$ cat src/rtl/hex_scan_driver.sv
// Time-multiplexed scan driver for an NDIG-digit hex display.
// One digit is selected per slot of DIV clocks. The current nibble goes to the
// downstream seven-segment decoder, and active-low digit enables are produced
// alongside it. Display values are double-buffered: a loaded value is held in
// a pending register and only becomes visible at a frame boundary, so a frame
// never mixes digits from two different values.
module hex_scan_driver #(
    parameter int NDIG     = 4,
    parameter int DIV      = 50000,
    parameter int BLANK_LZ = 1,
    localparam int IW      = $clog2(NDIG),
    localparam int CW      = $clog2(DIV)
) (
    input  logic              clk,
    input  logic              rst,
    input  logic [4*NDIG-1:0] value,
    input  logic              load,
    output logic [3:0]        bin,
    output logic [NDIG-1:0]   an,
    output logic              blank,
    output logic [IW-1:0]     idx
);

    localparam logic [CW-1:0] CNT_LAST = CW'(DIV - 1);
    localparam logic [IW-1:0] IDX_LAST = IW'(NDIG - 1);

    logic [CW-1:0]     cnt_reg;
    logic [IW-1:0]     idx_reg;
    logic [4*NDIG-1:0] shadow_reg;
    logic [4*NDIG-1:0] pend_reg;
    logic              pflag_reg;

    logic              cnt_wrap;
    logic              frame_end;
    logic              lz_blank;
    logic              lit;

    // nibble view of the displayed value, and "some nibble at or above k is nonzero"
    logic [3:0]        nibble  [NDIG];
    logic [NDIG-1:0]   nz_from;

    assign cnt_wrap  = (cnt_reg == CNT_LAST);
    assign frame_end = cnt_wrap && (idx_reg == IDX_LAST);

    // Prescaler and digit index: idx advances each time the slot counter wraps.
    always_ff @(posedge clk) begin
        if (rst) begin
            cnt_reg <= '0;
            idx_reg <= '0;
        end else begin
            cnt_reg <= cnt_wrap ? '0 : cnt_reg + CW'(1);
            if (cnt_wrap) begin
                idx_reg <= (idx_reg == IDX_LAST) ? '0 : idx_reg + IW'(1);
            end
        end
    end

    // Double buffer: LOAD fills the pending register; the frame boundary
    // publishes it. A LOAD landing on the boundary edge bypasses the pending
    // stage so the new value shows from the next cycle.
    always_ff @(posedge clk) begin
        if (rst) begin
            shadow_reg <= '0;
            pend_reg   <= '0;
            pflag_reg  <= 1'b0;
        end else if (load && frame_end) begin
            shadow_reg <= value;
            pend_reg   <= value;
            pflag_reg  <= 1'b0;
        end else if (load) begin
            pend_reg   <= value;
            pflag_reg  <= 1'b1;
        end else if (frame_end && pflag_reg) begin
            shadow_reg <= pend_reg;
            pflag_reg  <= 1'b0;
        end
    end

    generate
        for (genvar gi = 0; gi < NDIG; gi++) begin : g_digit
            assign nibble[gi]  = shadow_reg[4*gi +: 4];
            assign nz_from[gi] = |shadow_reg[4*NDIG-1:4*gi];
            // Enable is low only for the selected digit while it is lit.
            assign an[gi]      = ~(lit && (idx_reg == IW'(gi)));
        end
    endgenerate

    // Digit selection and lit/blank decision from the registered scan state.
    always_comb begin
        bin      = nibble[idx_reg];
        lz_blank = (BLANK_LZ != 0) && (idx_reg != '0) && !nz_from[idx_reg];
        // cnt==0 is the dead cycle that stops ghosting across digit changes.
        lit      = (cnt_reg != '0) && !lz_blank;
    end

    assign blank = &an;
    assign idx   = idx_reg;

endmodule
$ cat config.mk
export PLATFORM = ihp-sg13g2
export DESIGN_NAME = hex_scan_driver
export DESIGN_NICKNAME = d
export VERILOG_FILES = /design/src/rtl/hex_scan_driver.sv
export SDC_FILE = /design/constraint.sdc
export NUM_CORES = 1
export LEC_CHECK = 0
export ABC_AREA = 1
export BUFFER_PORTS_ARGS = -buffer_cell sg13g2_buf_2
export CORE_MARGIN = 22
export CORE_UTILIZATION = 58
export DETAILED_ROUTE_END_ITERATION = 16
export GPL_TIMING_DRIVEN = 0
export PLACE_DENSITY = 0.78
export SLEW_MARGIN = 20
export SYNTH_ARGS = -nofsm -noshare
export SYNTH_HDL_FRONTEND = slang
export SYNTH_SLANG_ARGS = --single-unit
$ cat constraint.sdc
create_clock -name clk -period 1.4 [get_ports clk]
set_input_delay 0 -clock clk [delete_from_list [all_inputs] [get_ports clk]]
set_output_delay 0 -clock clk [all_outputs]
set_load 0.01 [all_outputs]
; ---- After elaboration in Yosys (flattened, before gate mapping)
; Cells that the tools add are included.
[word_totals]
register_bits = 51
input_bits = 19
output_inout_bits = 11
word_cells = 57
[classes]
addsub = 2
n_lt_le_gt_ge = 2
eq_ne = 5
n_mux = 13
bitwise_logic = 5
n_reduce_logical = 25
[op_table]
columns = cell, count
row1 = two-way mux 16 bit, 5
row2 = adder 16 x 1 -> 16 bit (second input constant), 1
row3 = equality test 16 bit (second input constant), 1
row4 = nonzero test 16 bit, 1
row5 = OR reduction 16 bit, 1
row6 = OR reduction 12 bit, 1
row7 = logical AND 1 bit, 9
row8 = binary-select mux 4 bit (select 2 bit), 1
row9 = two-way mux 4 bit, 2
row10 = nonzero test 2 bit, 4
row11 = OR reduction 8 bit, 1
row12 = equality test 2 bit (second input constant), 2
row13 = inverter 1 bit, 4
row14 = AND reduction 4 bit, 1
row15 = OR reduction 2 bit, 2
row16 = OR reduction 4 bit, 1
row17 = greater-or-equal comparator 3 bit (second input constant), 1
row18 = < comparator 2 x 3 -> 1 bit (second input constant), 1
row19 = two-way mux 1 bit, 3
row20 = inverter 2 -> 3 bit, 1
row21 = adder 2 x 1 -> 2 bit (second input constant), 1
row22 = binary-select mux 1 bit (select 2 bit), 1
row23 = equality test 2 x 1 -> 1 bit (second input constant), 1
row24 = zero test 1 bit, 2
row25 = other kinds (4), 4

; ---- Longest topological paths before layout
; Gate-level depths: netlist of the first run.
[logic_depth]
depth_word = 10
mapped_depth = 11
ltp_nobuf = 10

; ---- Worst setup path after synthesis of the first run
; Ideal clock, no wire load.
[synth_timing]
path_type = flip-flop to flip-flop
startpoint = reg cnt_reg[0]
endpoint = reg cnt_reg[15]
arrival_time_ns = 1.169
setup_slack_ns = 0.112
stages_incl_launch_ff = 10
n_path_buf = 0
period_less_slack_ns = 1.288
cell_sequence = dfrbpq_1 > nand2_2 > nor3_2 > nand4_1 > nor3_2 > nand3_1 > nor3_2 > nand2_2 > nand2b_2 > nor2b_2
[synth_between]
elab_chain_len = 2
word_cells_on_any_way = 3
classes_between = 1 x add/sub / 1 x eq/ne / 1 x reduce/logical
[synth_rtl]
columns = element, line_no
row1 = start: declaration, 27  ; logic [CW-1:0] cnt_reg;
row2 = start signal: assignment, 51  ; cnt_reg <= cnt_wrap ? '0 : cnt_reg + CW'(1);
row3 = branches (longest 2 deep; another with adder 16 x 1 -> 16 bit), n/a
; Parallel ways; which one is timed is not known.
; A chain may end at the register's enable or synchronous reset.

; ---- Final worst setup path of the first run
[layout_timing]
startpoint = reg cnt_reg[1]
endpoint = reg cnt_reg[15]
; Same word-level chain as after synthesis.

==> results of run 1 <==
## cells in the mapped netlist, types with 5 or more instances
library cell,number
a21oi_2,10
dfrbpq_1,51
nand2_1,48
nor2_1,41
a21oi_1,6
buf_1,9
inv_1,35
nor4_1,5
and2_1,17
o21ai_1,35
nor3_1,19
a22oi_1,6
## worst reg2reg max path, delay by kind of cell, from the launching register on
family / cells / stage delay, ns
flops: 1 / 0.20
simple gates: 9 / 1.05
buf+inv: 1 / 0.11
## layout make-up
class                      count  area (sq um)  share of cell area
sequential                    51          2510               0.426
multi-input combinational    208          1880               0.319
timing repair buffer          63           631               0.107
tie                           51           370              0.0628
inverter                      36           210              0.0357
buffer                        11           134              0.0228
clock buffer                   9           131              0.0222
clock inverter                 5          27.2             0.00462
## per-stage QoR
stage / setup WS [ns] / total power (uW) / setup TNS (ns) / hold slack [ns] / area (sq um)
finish: -0.0735 / 2720 / -0.390 / 0.0200 / 5900
global route: -0.164 / 2800 / -2.24 / 0.0141 / 5900
CTS: -0.0841 / 2730 / -0.801 / 0.00667 / 5770
detailed placement: -0.440 / 2170 / -5.06 / 0.179 / 5360
global placement: -0.142 / 2160 / -1.70 / 0.180 / 5280
floorplan: 0.112 / 2120 / 0 / 0.0587 / 5030
## what timing repair did
action,in CTS,in global routing
hold buffers,1,0
setup buffers,18,5
endpoints found under the setup margin,21,29
resized for setup,22,13
hold endpoints to repair,4,0
pin swaps,11,15
## worst paths after layout
kind	cells after the start	slack, ns	from	endpoint
max reg2reg	10	-0.07	cnt_reg[1]	cnt_reg[15]
min reg2reg	2	0.33	cnt_reg[3]	cnt_reg[3]
max	10	-0.07	cnt_reg[1]	cnt_reg[15]
min	4	0.02	value[0]	pend_reg[0]
## kinds of logic (layout without fill, tap and decap cells)
logic type,count (synthesis),count (layout)
AO/OA/AOI/OAI,57,57
other,1,51
buffers and inverters,47,124
flip-flops,51,51
AND/OR/NAND/NOR,151,151
## power by group through the flow
stage | sequential (uW) | clock [uW] | combinational (uW)
after floorplan | 2030 | 0 | 88.0
after global placement | 2030 | 0 | 127
after detailed placement | 2030 | 0 | 137
after CTS | 2010 | 582 | 144
after global routing | 2010 | 627 | 168
final | 2010 | 568 | 147
## layer usage
layer / up-vias / wire length (um) / global-route usage
Metal1: 1243 / - / -
Metal4: 0 / 511 / 0
Metal2: 1035 / 4910 / 0.201
Metal5: - / 0 / 0
Metal3: 82 / 3820 / 0.104
==> results.json, run 1 <==
{
  "crit_top_cell": "nor3_2",
  "synth_area_leaders": "dfrbpq_1 54%, nand2_1 7.5%, o21ai_1 6.8%",
  "slowest_delay_ns": 0.20,
  "synth_mux_area_frac": 0,
  "placed_cells": 396,
  "syn_avg_cell_area_sq_um": 15.2,
  "syn_area_sq_um": 4670,
  "mostFrequentLayoutCell": "tiehi",
  "p_int_uw": 2300,
  "p_per_area_nw_per_um2": 462,
  "p_comb_frac": 0.054,
  "p_seq_frac": 0.737,
  "max_slew_margin": 0.921,
  "critPathTopFamily": "simple AND/OR/NAND/NOR gates",
  "criticalPathCategory": "register to register",
  "die_x_um": 134,
  "path_buf_inv": 1,
  "routabilityCongestion": 0.498,
  "leakagePower_uw": 0.150,
  "finalSetupViolations": 11,
  "drc_errors": 0,
  "hpwl_mm": 6.85,
  "gr-total-overflow": 0,
  "root_buffer": "buf_4",
  "ios": 30,
  "grt_max_degree": 9,
  "maxCapViolations": 0,
  "clk_latency_ns": 0.23,
  "finClkSkew_ns": 0.00394,
  "vias": 2360,
  "die_y_um": 134,
  "synth-simple-area-share": 0.271,
  "synth_top_area_cell": "dfrbpq_1",
  "layout.nets": 450,
  "wl_per_cell_um": 21.3,
  "nWellTaps": 0,
  "drt_iter0_markers": 163,
  "grtUsageTotal": 0.0731,
  "synth_top_area_frac": 0.535,
  "arrival_ns": 1.58,
  "grt_pass1_vias": 2335,
  "cts_buffers": 9,
  "cts_buffer_depth": 2,
  "drtAntennaViolNets": 0,
  "cts.sinks": 51,
  "cp-start-kind": "register",
  "violations": "setup timing",
  "finalCritPeriodShare": 1.05,
  "swShare": 0.155,
  "ys_warn_count": 1,
  "routed_wl_mm": 9.24,
  "first_pass_iters": 5,
  "clk_pin_slew_ns": 0.05,
  "worst_slack_ns": -0.0735,
  "htreeDepth": 3,
  "synth_seq_cells": 51,
  "finalMaxSlewViolations": 0,
  "coreArea_sq_um": 7760,
  "dieArea_sq_um": 17900,
  "grt_pass1_wl_mm": 14.4,
  "crit_path_end_kind": "register",
  "finalCriticalPeriod_ns": 1.47,
  "synth-main-ff-cell": "dfrbpq_1",
  "syn_to_final_growth_pct": 26.4,
  "layout-drive-gt1-share": 0.194,
  "rows": 23,
  "fin_util": 0.760,
  "layout_common_cells": "51 x tiehi, 47 x nand2_1, 43 x dfrbpq_1, 40 x nor2_1, 37 x inv_1",
  "portBuffers": 28,
  "clock_power_share": 0.209,
  "ys_types": 24,
  "fin_cells": 434,
  "antenna_found_initial": 0,
  "cts_tree": "built",
  "hold_class": "primary input to register",
  "synth_compound_area_frac": 0.125,
  "tightest_slew_ns": 0.198,
  "start_util": 0.601,
  "rsz0062_at_grt": "true",
  "status": "complete, but fails checks",
  "switching_power_uw": 422,
  "drv_fanout": 0,
  "viasPerCell": 5.44,
  "synth_comb_area_leader": "simple AND/OR/NAND/NOR gates",
  "diodes": 0,
  "synth_cells": 307,
  "fmax_mhz": 679,
  "fillers": 346,
  "synth-xor-area-share": 0,
  "path_cells": "nand2_2 > nor3_2 > buf_2 > nand4_1 > nor3_2 > nand3_1 > nor3_2 > nand2_2 > nand2b_2 > nor2b_2",
  "ys_seq_area_frac": 0.535,
  "hold_violations": 0,
  "cp.required_ns": 1.51,
  "cpMaxStageDelayCell": "dfrbpq_2",
  "irDropWorstVdd_mv": 4.08,
  "cp_max_fo": 4
}
(Power assumes the default switching activity.)
==> inputs of run 2 (changes only) <==
==> constraint.sdc (replaced) <==
create_clock -name clk -period 1.4 [get_ports clk]
set_input_delay 0.28 -clock clk [delete_from_list [all_inputs] [get_ports clk]]
set_output_delay 0.28 -clock clk [all_outputs]
set_load 0.01 [all_outputs]
==> results.json, run 2 (synthesized netlist as in run 1, its figures left out) <==
{
  "cp_max_fo": 4,
  "fillers": 348,
  "tightest_slew_ns": 0.187,
  "root_buffer": "buf_4",
  "status": "complete, but fails checks",
  "cts.sinks": 51,
  "portBuffers": 28,
  "r2r_cells": 10,
  "layout_common_cells": "51 x tiehi, 47 x nand2_1, 41 x dfrbpq_1, 39 x nor2_1, 37 x inv_1",
  "crit_top_cell": "nor3_2",
  "swShare": 0.157,
  "r2r_end": "cnt_reg[15]",
  "hpwl_mm": 6.85,
  "grtUsageTotal": 0.0726,
  "r2r_slack_ns": -0.1,
  "path_cells": "nand2_2 > nor3_2 > buf_2 > nand4_1 > nor3_2 > nand3_1 > nor3_2 > nand2_2 > nand2b_2 > nor2b_2",
  "finalSetupViolations": 14,
  "criticalPathCategory": "register to register",
  "first_pass_iters": 4,
  "cts_buffer_depth": 2,
  "placed_cells": 396,
  "routed_wl_mm": 9.29,
  "maxCapViolations": 0,
  "r2r_start": "cnt_reg[0]",
  "nWellTaps": 0,
  "cp.required_ns": 1.51,
  "p_per_area_nw_per_um2": 460,
  "cp-start-kind": "register",
  "path_buf_inv": 1,
  "routabilityCongestion": 0.498,
  "ios": 30,
  "layout.nets": 454,
  "p_comb_frac": 0.055,
  "min_from": "rst",
  "drc_errors": 0,
  "min_to": "idx[0]",
  "mostFrequentLayoutCell": "tiehi",
  "p_total_uw": 2730,
  "clk_pin_slew_ns": 0.05,
  "vias": 2341,
  "place_ws_ns": -0.440,
  "violations": "setup timing",
  "p_int_uw": 2300,
  "cpMaxStageDelayCell": "dfrbpq_2",
  "drtAntennaViolNets": 0,
  "dieArea_sq_um": 17900,
  "grt_pass1_vias": 2341,
  "finClkSkew_ns": 0.00323,
  "antenna_found_initial": 0,
  "irDropWorstVdd_mv": 4.43,
  "leakagePower_uw": 0.147,
  "wl_metal4_um": 378,
  "switching_power_uw": 427,
  "cts_buffers": 9,
  "htreeDepth": 3,
  "min_path_cells": 2,
  "grt_pass1_wl_mm": 14.3,
  "clock_power_share": 0.210,
  "dr.max_layer_used": "Metal4",
  "viasPerCell": 5.34,
  "crit_path_end_kind": "register",
  "hold_buffers": 0,
  "fmax_mhz": 669,
  "fin_util": 0.764,
  "syn_to_final_growth_pct": 27.1,
  "die_x_um": 134,
  "grt_max_degree": 9,
  "worst_slack_ns": -0.0957,
  "rows": 23,
  "clk_latency_ns": 0.23,
  "finalCritPeriodShare": 1.07,
  "wl_metal3_mm": 3.86,
  "finalCriticalPeriod_ns": 1.50,
  "fin_cells": 438,
  "layout-drive-gt1-share": 0.215,
  "seqCellArea_sq_um": 2520,
  "start_util": 0.601,
  "critPathTopFamily": "simple AND/OR/NAND/NOR gates",
  "gr-total-overflow": 0,
  "drt_iter0_markers": 157,
  "drv_fanout": 0,
  "cts_tree": "built",
  "diodes": 0,
  "wl_metal2_mm": 5.06,
  "rsz0062_at_grt": "true",
  "multiInputGateArea_sq_um": 1920,
  "hold_class": "primary input to register",
  "arrival_ns": 1.61,
  "coreArea_sq_um": 7760,
  "fin_tns_setup_ns": -0.545,
  "max_slew_margin": 0.925,
  "p_seq_frac": 0.735,
  "wl_per_cell_um": 21.2,
  "hold_violations": 0,
  "finalMaxSlewViolations": 0,
  "slowest_delay_ns": 0.20,
  "die_y_um": 134
}
-- run 2: changes by cell type in the layout (fill, tap and decap cells not counted), sizes merged --
| cell | delta |
|---|---|
| buf | +5 |
| dlygate4sd3 | -1 |
-- run 2: how the worst max path moves through the flow --
stage / from / to / slack (ns) / cells past startpoint
floorplan: cnt_reg[0] / cnt_reg[15] / 0.11 / 9
global placement: cnt_reg[0] / shadow_reg[11] / -0.14 / 10
detailed placement: cnt_reg[0] / shadow_reg[11] / -0.44 / 12
CTS: cnt_reg[7] / shadow_reg[8] / -0.08 / 13
global route: cnt_reg[0] / cnt_reg[15] / -0.18 / 10
finish: cnt_reg[0] / cnt_reg[15] / -0.1 / 10
-- run 2: routing by layer --
metal	vias up	global-route usage
Metal5	-	0
Metal4	0	0
Metal3	65	0.106
Metal2	1029	0.197
Metal1	1247	-
-- run 2: power groups by stage --
stage                     Clock [uW]  Combinational [uW]  Sequential, uW
after floorplan                    0                88.0            2030
after global placement             0                 127            2030
after detailed placement           0                 137            2030
after CTS                        582                 143            2010
after global routing             628                 170            2010
final                            573                 150            2010
-- run 2: cell type report --
type,count,area share
multi-input combinational,208,0.323
clock inverter,5,0.00459
tie,51,0.0624
buffer,11,0.0217
sequential,51,0.424
clock buffer,9,0.0220
timing repair buffer,67,0.107
inverter,36,0.0355
-- run 2: what timing repair did --
item,CTS,global route
setup buffers,20,8
cloned,0,0
setup endpoints to repair,25,35
gates resized for setup,30,14
pin swaps,16,15
-- run 2: metrics by stage --
stage	instance area, sq um	hold slack, ns
after floorplan	5030	0.271
after global placement	5280	0.292
after detailed placement	5360	0.296
after CTS	5810	0.211
after global routing	5930	0.207
final	5930	0.218
==> inputs of run 3 (changes only) <==
--- a/config.mk
+++ b/config.mk
@@ -8,10 +8,10 @@
 export ABC_AREA = 1
 export BUFFER_PORTS_ARGS = -buffer_cell sg13g2_buf_2
 export CORE_MARGIN = 22
-export CORE_UTILIZATION = 58
+export CORE_UTILIZATION = 52
 export DETAILED_ROUTE_END_ITERATION = 16
 export GPL_TIMING_DRIVEN = 0
-export PLACE_DENSITY = 0.78
+export PLACE_DENSITY = 0.74
 export SLEW_MARGIN = 20
 export SYNTH_ARGS = -nofsm -noshare
 export SYNTH_HDL_FRONTEND = slang
==> constraint.sdc (replaced) <==
create_clock -name clk -period 1.22 [get_ports clk]
set_input_delay 0.244 -clock clk [delete_from_list [all_inputs] [get_ports clk]]
set_output_delay 0.244 -clock clk [all_outputs]
set_load 0.01 [all_outputs]
==> results.json, run 3 (synthesized netlist as in run 1, its figures left out) <==
{
  "status": "complete, but fails checks",
  "cts_buffers": 9,
  "mostFrequentLayoutCell": "buf_1",
  "finalCritPeriodShare": 1.15,
  "p_int_uw": 2660,
  "wl_metal2_mm": 5.27,
  "finalSetupViolations": 27,
  "htreeDepth": 3,
  "layout.nets": 475,
  "cts.sinks": 51,
  "fmax_mhz": 711,
  "violations": "setup timing",
  "finalCriticalPeriod_ns": 1.41,
  "drt_iter0_markers": 128,
  "grt_pass1_wl_mm": 14.7,
  "clk_latency_ns": 0.23,
  "maxCapViolations": 0,
  "nWellTaps": 0,
  "grtUsageTotal": 0.0691,
  "seqCellArea_sq_um": 2520,
  "start_util": 0.544,
  "wl_per_cell_um": 21.2,
  "place_ws_ns": -0.436,
  "die_x_um": 139,
  "swShare": 0.157,
  "cts_buffer_depth": 2,
  "syn_to_final_growth_pct": 35.0,
  "cp.required_ns": 1.33,
  "coreArea_sq_um": 8580,
  "switching_power_uw": 498,
  "routed_wl_mm": 9.76,
  "root_buffer": "buf_4",
  "drtAntennaViolNets": 0,
  "p_per_area_nw_per_um2": 502,
  "crit_path_end_kind": "register",
  "rsz0062_at_grt": "true",
  "diodes": 0,
  "grt_pass1_vias": 2311,
  "drc_errors": 0,
  "routabilityCongestion": 0.508,
  "postPlaceCellArea_sq_um": 5410,
  "portBuffers": 28,
  "grt_max_degree": 9,
  "cp_max_fo": 8,
  "wl_metal3_mm": 3.83,
  "cts_tree": "built",
  "wl_metal4_um": 654,
  "dieArea_sq_um": 19200,
  "leakagePower_uw": 0.181,
  "max_slew_margin": 0.918,
  "hpwl_mm": 7.01,
  "hold_class": "primary input to register",
  "finClkSkew_ns": 0.00704,
  "clk_pin_slew_ns": 0.05,
  "layout_common_cells": "52 x buf_1, 51 x tiehi, 44 x nand2_1, 39 x buf_2, 37 x dfrbpq_1",
  "drv_fanout": 0,
  "multiInputGateArea_sq_um": 1960,
  "worst_slack_ns": -0.186,
  "p_seq_frac": 0.728,
  "cp-start-kind": "register",
  "vias": 2468,
  "ios": 30,
  "tightest_slew_ns": 0.206,
  "hold_violations": 0,
  "viasPerCell": 5.35,
  "irDropWorstVdd_mv": 8.10,
  "p_comb_frac": 0.056,
  "arrival_ns": 1.52,
  "criticalPathCategory": "register to register",
  "die_y_um": 139,
  "stdcell_area_sq_um": 6300,
  "antenna_found_initial": 0,
  "fillers": 400,
  "first_pass_iters": 4,
  "finalMaxSlewViolations": 0,
  "hold_buffers": 0,
  "rows": 24,
  "gr-total-overflow": 0,
  "layout-drive-gt1-share": 0.273,
  "clock_power_share": 0.215
}
==> run 3: area by class of cell <==
type                       instances  area share
sequential                        51       0.401
multi-input combinational        208       0.311
timing repair buffer              89       0.136
tie                               51      0.0588
inverter                          36      0.0395
buffer                            10      0.0262
clock buffer                      11      0.0230
clock inverter                     5     0.00432
==> run 3: repair_timing <==
action                                  4_1_cts  5_1_grt
pin swaps                                    24       19
endpoints found under the setup margin       40       43
gates resized for setup                      37       41
setup buffers                                34       25
==> run 3: routing by layer <==
layer | share of wire | global-route usage | vias up
Metal5 | 0 | 0 | -
Metal4 | 0.067 | 0.00315 | 0
Metal3 | 0.39 | 0.0960 | 103
Metal2 | 0.54 | 0.190 | 1074
Metal1 | - | - | 1291
==> run 3: final timing paths <==
kind                   start        endpoint  slack, ns  depth (start not counted)
setup / recovery  cnt_reg[7]  shadow_reg[14]      -0.19                         12
hold / removal           rst       pflag_reg       0.19                          2
setup reg to reg  cnt_reg[7]  shadow_reg[14]      -0.19                         12
hold reg to reg   cnt_reg[3]      cnt_reg[3]       0.33                          2
==> run 3: per-stage QoR <==
stage	hold WS (ns)	total power (uW)	TNS, ns	cells	utilization
after global placement	0.266	2480	-5.13	385	0.621
final	0.187	3160	-3.39	461	0.734
after floorplan	0.254	2430	-0.464	357	-
after global routing	0.174	3240	-5.61	461	0.734
after detailed placement	0.267	2490	-6.77	396	0.630
after CTS	0.170	3160	-3.39	443	0.694
==> run 3: critical path: stages (launching register included) <==
cell,delay (ns)
dfrbpq_2,0.20
inv_4,0.03
nand4_1,0.11
nor3_1,0.11
nand3_1,0.16
nor2_2,0.10
nand2_2,0.07
nor2_2,0.11
buf_2,0.12
buf_8,0.08
buf_16,0.07
o21ai_1,0.06
nor2_1,0.07
==> run 3: power groups by stage <==
stage               clock [uW]  combinational, uW  sequential, uW
floorplan                    0                101            2330
global placement             0                147            2330
detailed placement           0                157            2340
CTS                        691                167            2300
global route               744                198            2300
finish                     681                178            2300
